===== config.mk =====
export PLATFORM = ihp-sg13g2
export DESIGN_NAME = sar_seq_ctrl_flat
export DESIGN_NICKNAME = d
export VERILOG_FILES = /design/src/rtl/sar_seq_ctrl_if.sv /design/src/rtl/sar_seq_ctrl.sv /design/src/flat_wrapper.sv
export SDC_FILE = /design/constraint.sdc
export NUM_CORES = 1
export LEC_CHECK = 0
export ABC_AREA = 1
export BUFFER_PORTS_ARGS = -buffer_cell sg13g2_buf_4
export CAP_MARGIN = 20
export CORE_MARGIN = 22
export CORE_UTILIZATION = 55
export CTS_BUF_LIST = sg13g2_buf_8 sg13g2_buf_16
export DETAILED_ROUTE_END_ITERATION = 6
export HOLD_SLACK_MARGIN = 0.06
export PLACE_DENSITY_LB_ADDON = 0.2
export SYNTH_ARGS = -nofsm -noshare
export SYNTH_HDL_FRONTEND = slang
export SYNTH_SLANG_ARGS = --single-unit
export TNS_END_PERCENT = 10

===== constraint.sdc =====
create_clock -name clk_i -period 2.4 [get_ports clk_i]
set_input_delay 0.24 -clock clk_i [delete_from_list [all_inputs] [get_ports clk_i]]
set_output_delay 0.24 -clock clk_i [all_outputs]
set_load 0.1 [all_outputs]

===== src/rtl/sar_seq_ctrl_if.sv =====
// rtl/sar_seq_ctrl_if.sv - result stream handshake between sar_seq_ctrl and downstream logic
interface sar_seq_ctrl_if;
  logic [7:0] data;
  logic       valid;
  logic       ready;

  modport master (output data, output valid, input ready);
  modport slave  (input data, input valid, output ready);
endinterface


===== src/rtl/sar_seq_ctrl.sv =====
// rtl/sar_seq_ctrl.sv - SAR ADC conversion sequencer and result collector
// Optional block averaging is built only when SAR_SEQ_OVERSAMPLE_EN is defined.
module sar_seq_ctrl #(
  parameter int GAP_W    = 8,
  parameter int AVG_LOG2 = 2
) (
  input  logic             clk_i,
  input  logic             rst_ni,
  input  logic             en_i,
  input  logic [GAP_W-1:0] period_i,
  input  logic             clr_i,
  output logic             start_o,
  input  logic             rdy_i,
  input  logic [7:0]       dac_i,
  sar_seq_ctrl_if.master   out_if,
  output logic             ovr_o,
  output logic             tmo_o
);

  typedef enum logic [1:0] {S_IDLE, S_START, S_WAIT, S_GAP} state_t;

  state_t           state_q;
  logic [4:0]       tmo_cnt_q;
  logic [GAP_W-1:0] gap_q;
  logic [7:0]       data_q;
  logic             valid_q;
  logic             start_q;
  logic             ovr_q;
  logic             tmo_q;

  logic             capture;
  logic             timeout_ev;
  logic             res_vld;
  logic [7:0]       res_data;

  assign capture    = (state_q == S_WAIT) && rdy_i;
  assign timeout_ev = (state_q == S_WAIT) && !rdy_i && (tmo_cnt_q == 5'd31);

`ifdef SAR_SEQ_OVERSAMPLE_EN
  localparam int ACC_W = 8 + AVG_LOG2;
  localparam int CNT_W = AVG_LOG2 + 1;
  localparam logic [CNT_W-1:0] CNT_LAST = CNT_W'((1 << AVG_LOG2) - 1);

  logic [ACC_W-1:0] acc_q;
  logic [CNT_W-1:0] cnt_q;
  logic [ACC_W-1:0] acc_sum;
  logic [ACC_W-1:0] avg_full;
  logic             blk_done;

  always_comb begin
    acc_sum  = acc_q + ACC_W'(dac_i);
    avg_full = acc_sum >> AVG_LOG2;
    blk_done = capture && (cnt_q == CNT_LAST);
    res_vld  = blk_done;
    res_data = avg_full[7:0];
  end

  // A partial block never survives a return to IDLE.
  always_ff @(posedge clk_i or negedge rst_ni) begin
    if (!rst_ni) begin
      acc_q <= '0;
      cnt_q <= '0;
    end else if (state_q == S_IDLE) begin
      acc_q <= '0;
      cnt_q <= '0;
    end else if (blk_done) begin
      acc_q <= '0;
      cnt_q <= '0;
    end else if (capture) begin
      acc_q <= acc_sum;
      cnt_q <= cnt_q + CNT_W'(1);
    end
  end
`else
  logic [31:0] unused_avg_log2;
  assign unused_avg_log2 = AVG_LOG2;

  always_comb begin
    res_vld  = capture;
    res_data = dac_i;
  end
`endif

  always_ff @(posedge clk_i or negedge rst_ni) begin
    if (!rst_ni) begin
      state_q   <= S_IDLE;
      tmo_cnt_q <= '0;
      gap_q     <= '0;
      data_q    <= '0;
      valid_q   <= 1'b0;
      start_q   <= 1'b0;
      ovr_q     <= 1'b0;
      tmo_q     <= 1'b0;
    end else begin
      start_q <= 1'b0;
      case (state_q)
        S_IDLE: begin
          if (en_i) begin
            state_q <= S_START;
            start_q <= 1'b1;
          end
        end
        S_START: begin
          state_q   <= S_WAIT;
          tmo_cnt_q <= '0;
        end
        S_WAIT: begin
          if (rdy_i || (tmo_cnt_q == 5'd31)) begin
            state_q <= S_GAP;
            gap_q   <= period_i;
          end else begin
            tmo_cnt_q <= tmo_cnt_q + 5'd1;
          end
        end
        default: begin
          if (!en_i) begin
            state_q <= S_IDLE;
          end else if (gap_q == '0) begin
            state_q <= S_START;
            start_q <= 1'b1;
          end else begin
            gap_q <= gap_q - GAP_W'(1);
          end
        end
      endcase

      // A stalled word is kept; the newer result is the one lost.
      if (res_vld) begin
        if (!valid_q || out_if.ready) begin
          data_q  <= res_data;
          valid_q <= 1'b1;
        end
      end else if (valid_q && out_if.ready) begin
        valid_q <= 1'b0;
      end

      if (res_vld && valid_q && !out_if.ready) ovr_q <= 1'b1;
      else if (clr_i)                          ovr_q <= 1'b0;

      if (timeout_ev) tmo_q <= 1'b1;
      else if (clr_i) tmo_q <= 1'b0;
    end
  end

  assign start_o      = start_q;
  assign out_if.data  = data_q;
  assign out_if.valid = valid_q;
  assign ovr_o        = ovr_q;
  assign tmo_o        = tmo_q;

endmodule

===== src/flat_wrapper.sv =====
// flat-port wrapper written by rule: the top's interface ports become plain ports
module sar_seq_ctrl_flat 
#(
  parameter int GAP_W    = 8,
  parameter int AVG_LOG2 = 2
)
  (clk_i, rst_ni, en_i, period_i, clr_i, start_o, rdy_i, dac_i, ovr_o, tmo_o, out_if_data, out_if_valid, out_if_ready);
  sar_seq_ctrl_if out_if_i ();
  input  logic clk_i;
  input  logic rst_ni;
  input  logic en_i;
  input  logic [GAP_W-1:0] period_i;
  input  logic clr_i;
  output logic start_o;
  input  logic rdy_i;
  input  logic [7:0] dac_i;
  output logic ovr_o;
  output logic tmo_o;
  output wire logic [$bits(out_if_i.data)-1:0] out_if_data;
  output wire logic [$bits(out_if_i.valid)-1:0] out_if_valid;
  input wire logic [$bits(out_if_i.ready)-1:0] out_if_ready;
  assign out_if_data = out_if_i.data;
  assign out_if_valid = out_if_i.valid;
  assign out_if_i.ready = out_if_ready;
  sar_seq_ctrl #(.GAP_W(GAP_W), .AVG_LOG2(AVG_LOG2)) u_core (.clk_i(clk_i), .rst_ni(rst_ni), .en_i(en_i), .period_i(period_i), .clr_i(clr_i), .start_o(start_o), .rdy_i(rdy_i), .dac_i(dac_i), .out_if(out_if_i), .ovr_o(ovr_o), .tmo_o(tmo_o));
endmodule

==> results.md, run 1 <==
- Die extent in y: roughly 110 µm
- Synthesized cell area: between 2000 and 2500 µm²
- CTS resizes: 0
- Register-to-Register Path Depth: 8
- CTS tree: built
- Post-route cell area: approximately 3100 µm²
- Synthesized flop and latch total: 27
- Maxcap violations: 0
- Slew @ Worst Pin: 0.236 ns
- Placed wire-length estimate: about 3600 µm
- Postcts setup bufs: 0
- Number of nets in the layout: approximately 220
- Setup TNS: 0 ns
- Total power: 2.08 mW
- Maximum vdd drop: just under 0.007 V
- Period utilization: 0.573
- Pwr per Cell Area: 681 nW/µm²
- Setup skew after layout: about 0.0021 ns
- Top cells by count, synth: 45 x nand2_1, 27 x dfrbpq_1, 16 x inv_1, 12 x o21ai_1
- Critical Path Sink: u_core.gap_q[7]
- Reg2Reg Setup Slack: 1.02 ns
- Final setup vio count: 0
- Overall Global Routing Usage: 0.0538
- Fin crit period: about 1.4 ns
- H-tree levels: 2
- Reg2reg start: u_core.gap_q[0]
- Clock Pin Slew Worst Setup and Hold Paths: about 0.03 ns
- DR iter-0 viols: 68
- Area after DPL: just under 3000 µm²
- Layout cell share with drive strength beyond 1: 0.231
- Global route total overflow: 0
- Largest net degree at the start of global routing: 9
- First-pass GRT wire length: around 7100 µm
- CP max FO: 8
- Post-synth top area share: 0.546
- CTS buffer count: 5
- Cell row count: 17
- Data arrival, critical path: about 1.4 ns
- Pre-CTS setup slack: around 1.0 ns
- Hold Path Class: input port to flop
- Vias: around 1100
- CTS Root Buffer Type: buf_8
- Clock Latency Late Sink: around 0.14 ns
- Util after Layout: 0.717
- Placed instance count: around 190
- Unrepaired setup endpoints after global routing: no
- Vias per inst: between 5 and 6
- CP endpoint kind: flop
- Detailed Route WL: 4480 µm
- Critical R2R Capture: u_core.gap_q[7]
- Longest Clk Path Bufs: 2
- # port buffers: 33
- Worst path required time: about 2.4 ns
- Critical path's slowest cell: dfrbpq_1
- Area Growth Syn to Fin: 26.1%
- Vias in the first global route: between 1000 and 1500
- CP Cell Sequence: nor2_2, nand3_1, nor3_2, nand3_1, nand2_2, a21oi_2, nand2_1, nand2_1
- Average size of a mapped cell: 15.9 µm²
- Placer's final routability congestion estimate: roughly 0.53
- Hold slack: ~0.25 ns
- Diode count: 0
- Final setup margin: ~1.0 ns
- Well-Tap Cells: 0
- Worst path max stage delay: around 0.21 ns
- Hold path cells: 2
- Syn Inst Count: between 150 and 200
- Mapped Nets: 174
- Ys flop type: dfrbpq_1
- Achievable frequency: ~0.73 GHz
- Endpoints failing hold: 0
- Avg WL per Cell: 23.0 µm
- Non-filler instance count after layout: between 150 and 200
- CTS Sinks: 27
- Max transition margin: 0.906
- Status: completed
- Critical path launch point: u_core.gap_q[0]
- Unique masters post-synth: 22
- Io pins: 34
- Worst setup path category: flop to flop
- Leak: roughly 99 nW
- Hold buffers post-CTS: 0
- DRT antenna net count: 0
- Die X-Extent: roughly 110 µm
- Pins over their fanout limit: 0
- Largest cells by area after synthesis: dfrbpq_1 55%, nand2_1 13%, mux2_1 6.0%
- Initial antenna violation count: 0
- Crit path launch type: flop
- Initial Util: 0.569
- Slew Limit Fails: 0
- Yosys top cell by area: dfrbpq_1
- Pre-antenna DRT Iters: 4
- Most numerous cell in the Yosys netlist: nand2_1
- Drt drc: 0
- Sequential-to-total area share from yosys stat: 0.546
- Core region area: around 4300 µm²
- Die Area: 12200 µm²
- Yosys synthesis warning count: 1
==> per-layer routing <==
metal | routed length, µm | track usage | share of wire | vias to the layer above
Metal5 | 0 | 0 | 0 | -
Metal3 | 2020 | 0.0847 | 0.45 | 20
Metal4 | 99 | 0 | 0.022 | 0
Metal1 | - | - | - | 599
Metal2 | 2360 | 0.137 | 0.53 | 504
==> cells by family (layout without fill, tap and decap cells) <==
kind of cell           Yosys count  in the layout  synth area share
AO/OA/AOI/OAI                   24             24            0.0952
XOR/XNOR                         3              3            0.0180
multiplexers                     8              8            0.0600
AND/OR/NAND/NOR                 72             72             0.238
flip-flops                      27             27             0.546
buffers and inverters           18             61            0.0420
==> worst max-delay path: cells and delay by family (launching register included) <==
family             cells  cell delay, ns
AOI/OAI and AO/OA      1            0.14
DFF                    1            0.21
and+or+nand+nor        7            0.91
==> state kept, by name, indices dropped and copies added, names as in the netlist <==
signal / count
u_core.out_if.valid: 1
u_core.ovr_o: 1
u_core.gap_q: 8
u_core.tmo_cnt_q: 5
u_core.out_if.data: 8
u_core.tmo_o: 1
u_core.start_o: 1
u_core.state_q: 2
==> final cells by class <==
| cell class | instances | area (µm²) |
|---|---|---|
| multi-input cells | 107 | 996 |
| repair buffers | 39 | 523 |
| inverters | 16 | 87.1 |
| clock buffers | 5 | 118 |
| clock inverters | 1 | 5.44 |
| flip-flops and latches | 27 | 1320 |
| fillers | 187 | 1200 |
==> layout by cell type (no fill, tap or decap) <==
| cell type | netlist | routed |
|---|---|---|
| nor3_2 | 1 | 1 |
| xnor2_1 | 2 | 2 |
| a221oi_1 | 1 | 1 |
| nor2b_1 | 4 | 4 |
| a22oi_1 | 1 | 1 |
| nand2_1 | 45 | 45 |
| buf_4 | 0 | 33 |
| xor2_1 | 1 | 1 |
| mux2_1 | 8 | 8 |
| a21oi_1 | 9 | 9 |
| nand2b_1 | 2 | 2 |
| buf_1 | 2 | 6 |
| nor3_1 | 1 | 1 |
| buf_8 | 0 | 5 |
| dfrbpq_1 | 27 | 27 |
| nand4_1 | 1 | 1 |
| nor2_1 | 9 | 9 |
| nand2b_2 | 1 | 1 |
| a21oi_2 | 1 | 1 |
| nand3_1 | 4 | 4 |
| inv_1 | 16 | 17 |
| o21ai_1 | 12 | 12 |
| nand2_2 | 2 | 2 |
| nor2_2 | 2 | 2 |
==> where the power goes <==
group / internal (mW) / switching [mW]
sequential: 0.869 / 0.0920
combinational: 0.290 / 0.568
clock: 0.155 / 0.104
total: 1.31 / 0.764
==> how the worst min path moves through the flow <==
| stage | slack [ns] | endpoint | start |
|---|---|---|---|
| after floorplan | 0.27 | u_core.gap_q[3] | u_core.gap_q[3] |
| after global placement | 0.28 | u_core.tmo_o | u_core.tmo_o |
| after detailed placement | 0.29 | u_core.tmo_cnt_q[4] | u_core.tmo_cnt_q[4] |
| after CTS | 0.25 | u_core.ovr_o | clr_i |
| after global routing | 0.25 | u_core.tmo_o | clr_i |
| final | 0.25 | u_core.ovr_o | clr_i |
Power figures use the tool's default switching activity.
==> inputs of run 2 (changes only) <==
Settings changed: CORE_ASPECT_RATIO from default to 1.2, CORE_UTILIZATION 55 to 48.
Clock period 2.4 ns to 1.2 ns, I/O delays scaled along.
==> results.md, run 2 (same netlist as run 1, synthesis figures left out) <==
- Slew @ Worst Pin: 0.220 ns (-0.0159 ns)
- Placer's final routability congestion estimate: 0.537 (+0.39%)
- Clock power share: 0.121 (-0.004)
- Reg2reg start: u_core.gap_q[0]
- Total power: 4.32 mW (+110%)
- Final setup vio count: 0 (unchanged)
- Commonest non-fill, non-tap cell in the layout: nand2_1
- Vias: 1129 (+0.53%)
- Diode count: 0 (unchanged)
- Io pins: 34 (unchanged)
- Area after DPL: 2980 µm² (+1.6%)
- Hold Path Class: input port to flop
- Placed wire-length estimate: 3630 µm (+0.67%)
- Register-to-Register Path Depth: 9 (+1)
- Hold path cells: 2 (unchanged)
- Util after Layout: 0.656 (-0.0614)
- CP endpoint kind: flop
- Sequential share of power: 0.444 (-0.018)
- Die extent in y: 122 µm (+10%)
- Min-Delay Endpoint: u_core.tmo_o
- Max transition margin: 0.912 (+0.00635)
- Die Area: 13300 µm² (+8.9%)
- Global route total overflow: 0 (unchanged)
- Commonest non-fill, non-tap cells in the layout: 43 x nand2_1, 33 x buf_4, 24 x dfrbpq_1, 17 x inv_1, 14 x buf_1
- Cell row count: 20 (+3)
- Clock Pin Slew Worst Setup and Hold Paths: 0.03 ns (about the same)
- Sw Ratio: 0.365 (-0.00215)
- CTS tree: built
- CTS buffer count: 5 (unchanged)
- Pre-CTS setup slack: 0.0326 ns (-1.01 ns)
- Data arrival, critical path: 1.19 ns (-0.21 ns)
- Internal power: 2.74 mW (+110%)
- Well-Tap Cells: 0 (unchanged)
- Core region area: 4860 µm² (+14%)
- Clock Latency Late Sink: 0.15 ns (about the same)
- Worst path required time: 1.23 ns (-1.20 ns)
- Pins over their fanout limit: 0 (unchanged)
- Final setup margin: 0.0351 ns (-0.989 ns)
- Worst setup path category: flop to flop
- Area Growth Syn to Fin: 31.7%
- Achievable frequency: 0.858 GHz (+18%)
- CTS Sinks: 27 (unchanged)
- Pwr per Cell Area: 1350 nW/µm² (+99%)
- Longest Clk Path Bufs: 2 (unchanged)
- Crit path launch type: flop
- Maxcap violations: 0 (unchanged)
- Vias in the first global route: 1204 (+7.1%)
- Worst Hold Launch: clr_i
- Hold buffers post-CTS: 0 (unchanged)
- Pre-antenna DRT Iters: 4 (unchanged)
- Status: completed
- Maximum vdd drop: 0.0103 V (+52%)
- First-pass GRT wire length: 7290 µm (+2.9%)
- Detailed Route WL: 4590 µm (+2.5%)
- Largest net degree at the start of global routing: 9 (unchanged)
- Number of nets in the layout: 230 (+5.5%)
- Overall Global Routing Usage: 0.0517 (-0.00216)
- Die X-Extent: 109 µm (-1.4%)
- Initial antenna violation count: 0 (unchanged)
- H-tree levels: 2 (unchanged)
- Layout cell share with drive strength beyond 1: 0.275 (+0.0446)
- Critical R2R Capture: u_core.gap_q[1]
- Leak: 126 nW (+27%)
- Net Sw Power: 1.58 mW (+110%)
- Reg2Reg Setup Slack: 0.04 ns (-0.99 ns)
- Fin crit period: 1.16 ns (-0.211 ns)
- Slew Limit Fails: 0 (unchanged)
- Initial Util: 0.498 (-0.0709)
- Setup skew after layout: 0.00348 ns (+0.00135 ns)
- # port buffers: 33 (unchanged)
- CP max FO: 8 (unchanged)
- DR iter-0 viols: 71 (+4.4%)
- CTS Root Buffer Type: buf_8
- Endpoints failing hold: 0 (unchanged)
- DRT antenna net count: 0 (unchanged)
- Avg WL per Cell: 22.2 µm (-3.4%)
- Period utilization: 0.971 (+0.397)
- Vias per inst: 5.45 (-5.3%)
- Unrepaired setup endpoints after global routing: yes
- Comb pwr share: 0.436 (+0.023)
- Post-route cell area: 3190 µm² (+4.5%)
- Drt drc: 0 (unchanged)
## run 2: changes by cell type in the layout (fill, tap and decap cells not counted)
| cell | change |
|---|---|
| buf_1 | +8 |
| buf_8 | +1 |
| dfrbpq_1 | -3 |
| nand2_2 | +2 |
| nor2_2 | +1 |
| a21oi_2 | +2 |
| a21oi_1 | -2 |
| nand2_1 | -2 |
| buf_2 | +3 |
| dfrbpq_2 | +3 |
| nor2_1 | -1 |
## run 2: power groups by stage
stage	combinational (mW)	sequential, mW	clock [mW]
floorplan	0.725	2.45	0
global placement	1.73	1.90	0
detailed placement	1.77	1.92	0
CTS	1.78	1.91	0.531
global route	2.04	1.95	0.563
finish	1.88	1.92	0.521
## run 2: final cells by class
class                      instances  area, µm²
fill                             244       1670
sequential                        27       1330
multi-input combinational        107       1020
timing repair buffer              51        631
clock buffer                       5        118
inverter                          16       87.1
clock inverter                     1       5.44
## run 2: critical path: stages (launching register included)
cell and delay, ns:
dfrbpq_2 0.21, nor2_2 0.09, nand3_1 0.14, nor3_2 0.13, nand3_1 0.16, nand2_2 0.07
a21oi_2 0.07, buf_8 0.10, nand2_1 0.04, nand2_1 0.05
## run 2: repair_timing
action | in CTS | in global routing
setup endpoints to repair | 0 | 9
setup buffers | 0 | 6
endpoints found under the hold margin | 0 | 0
gates resized for setup | 0 | 9
## run 2: worst max-delay path by stage
stage	slack [ns]	endpoint	from	depth (start not counted)
6_report	0.04	u_core.gap_q[1]	u_core.gap_q[0]	9
5_1_grt	-0.05	u_core.gap_q[4]	u_core.gap_q[0]	9
4_1_cts	0.02	u_core.gap_q[1]	u_core.gap_q[0]	8
3_5_place_dp	0.03	u_core.gap_q[1]	u_core.gap_q[0]	8
3_3_place_gp	0.05	u_core.gap_q[7]	u_core.gap_q[0]	8
2_1_floorplan	0.06	u_core.gap_q[7]	u_core.gap_q[0]	8
## run 2: routing by layer
metal | vias up | global-route usage | wire, µm
Metal1 | 624 | - | -
Metal2 | 495 | 0.140 | 2620
Metal3 | 10 | 0.0769 | 1900
Metal4 | 0 | 0 | 70
Metal5 | - | 0 | 0
## run 2: stage by stage
stage | std cells | hold slack [ns] | setup TNS [ns]
final | 207 | 0.136 | 0
after global routing | 207 | 0.138 | -0.301
after CTS | 201 | 0.129 | 0
after detailed placement | 195 | 0.285 | 0
after global placement | 195 | 0.281 | 0
after floorplan | 152 | 0.201 | 0
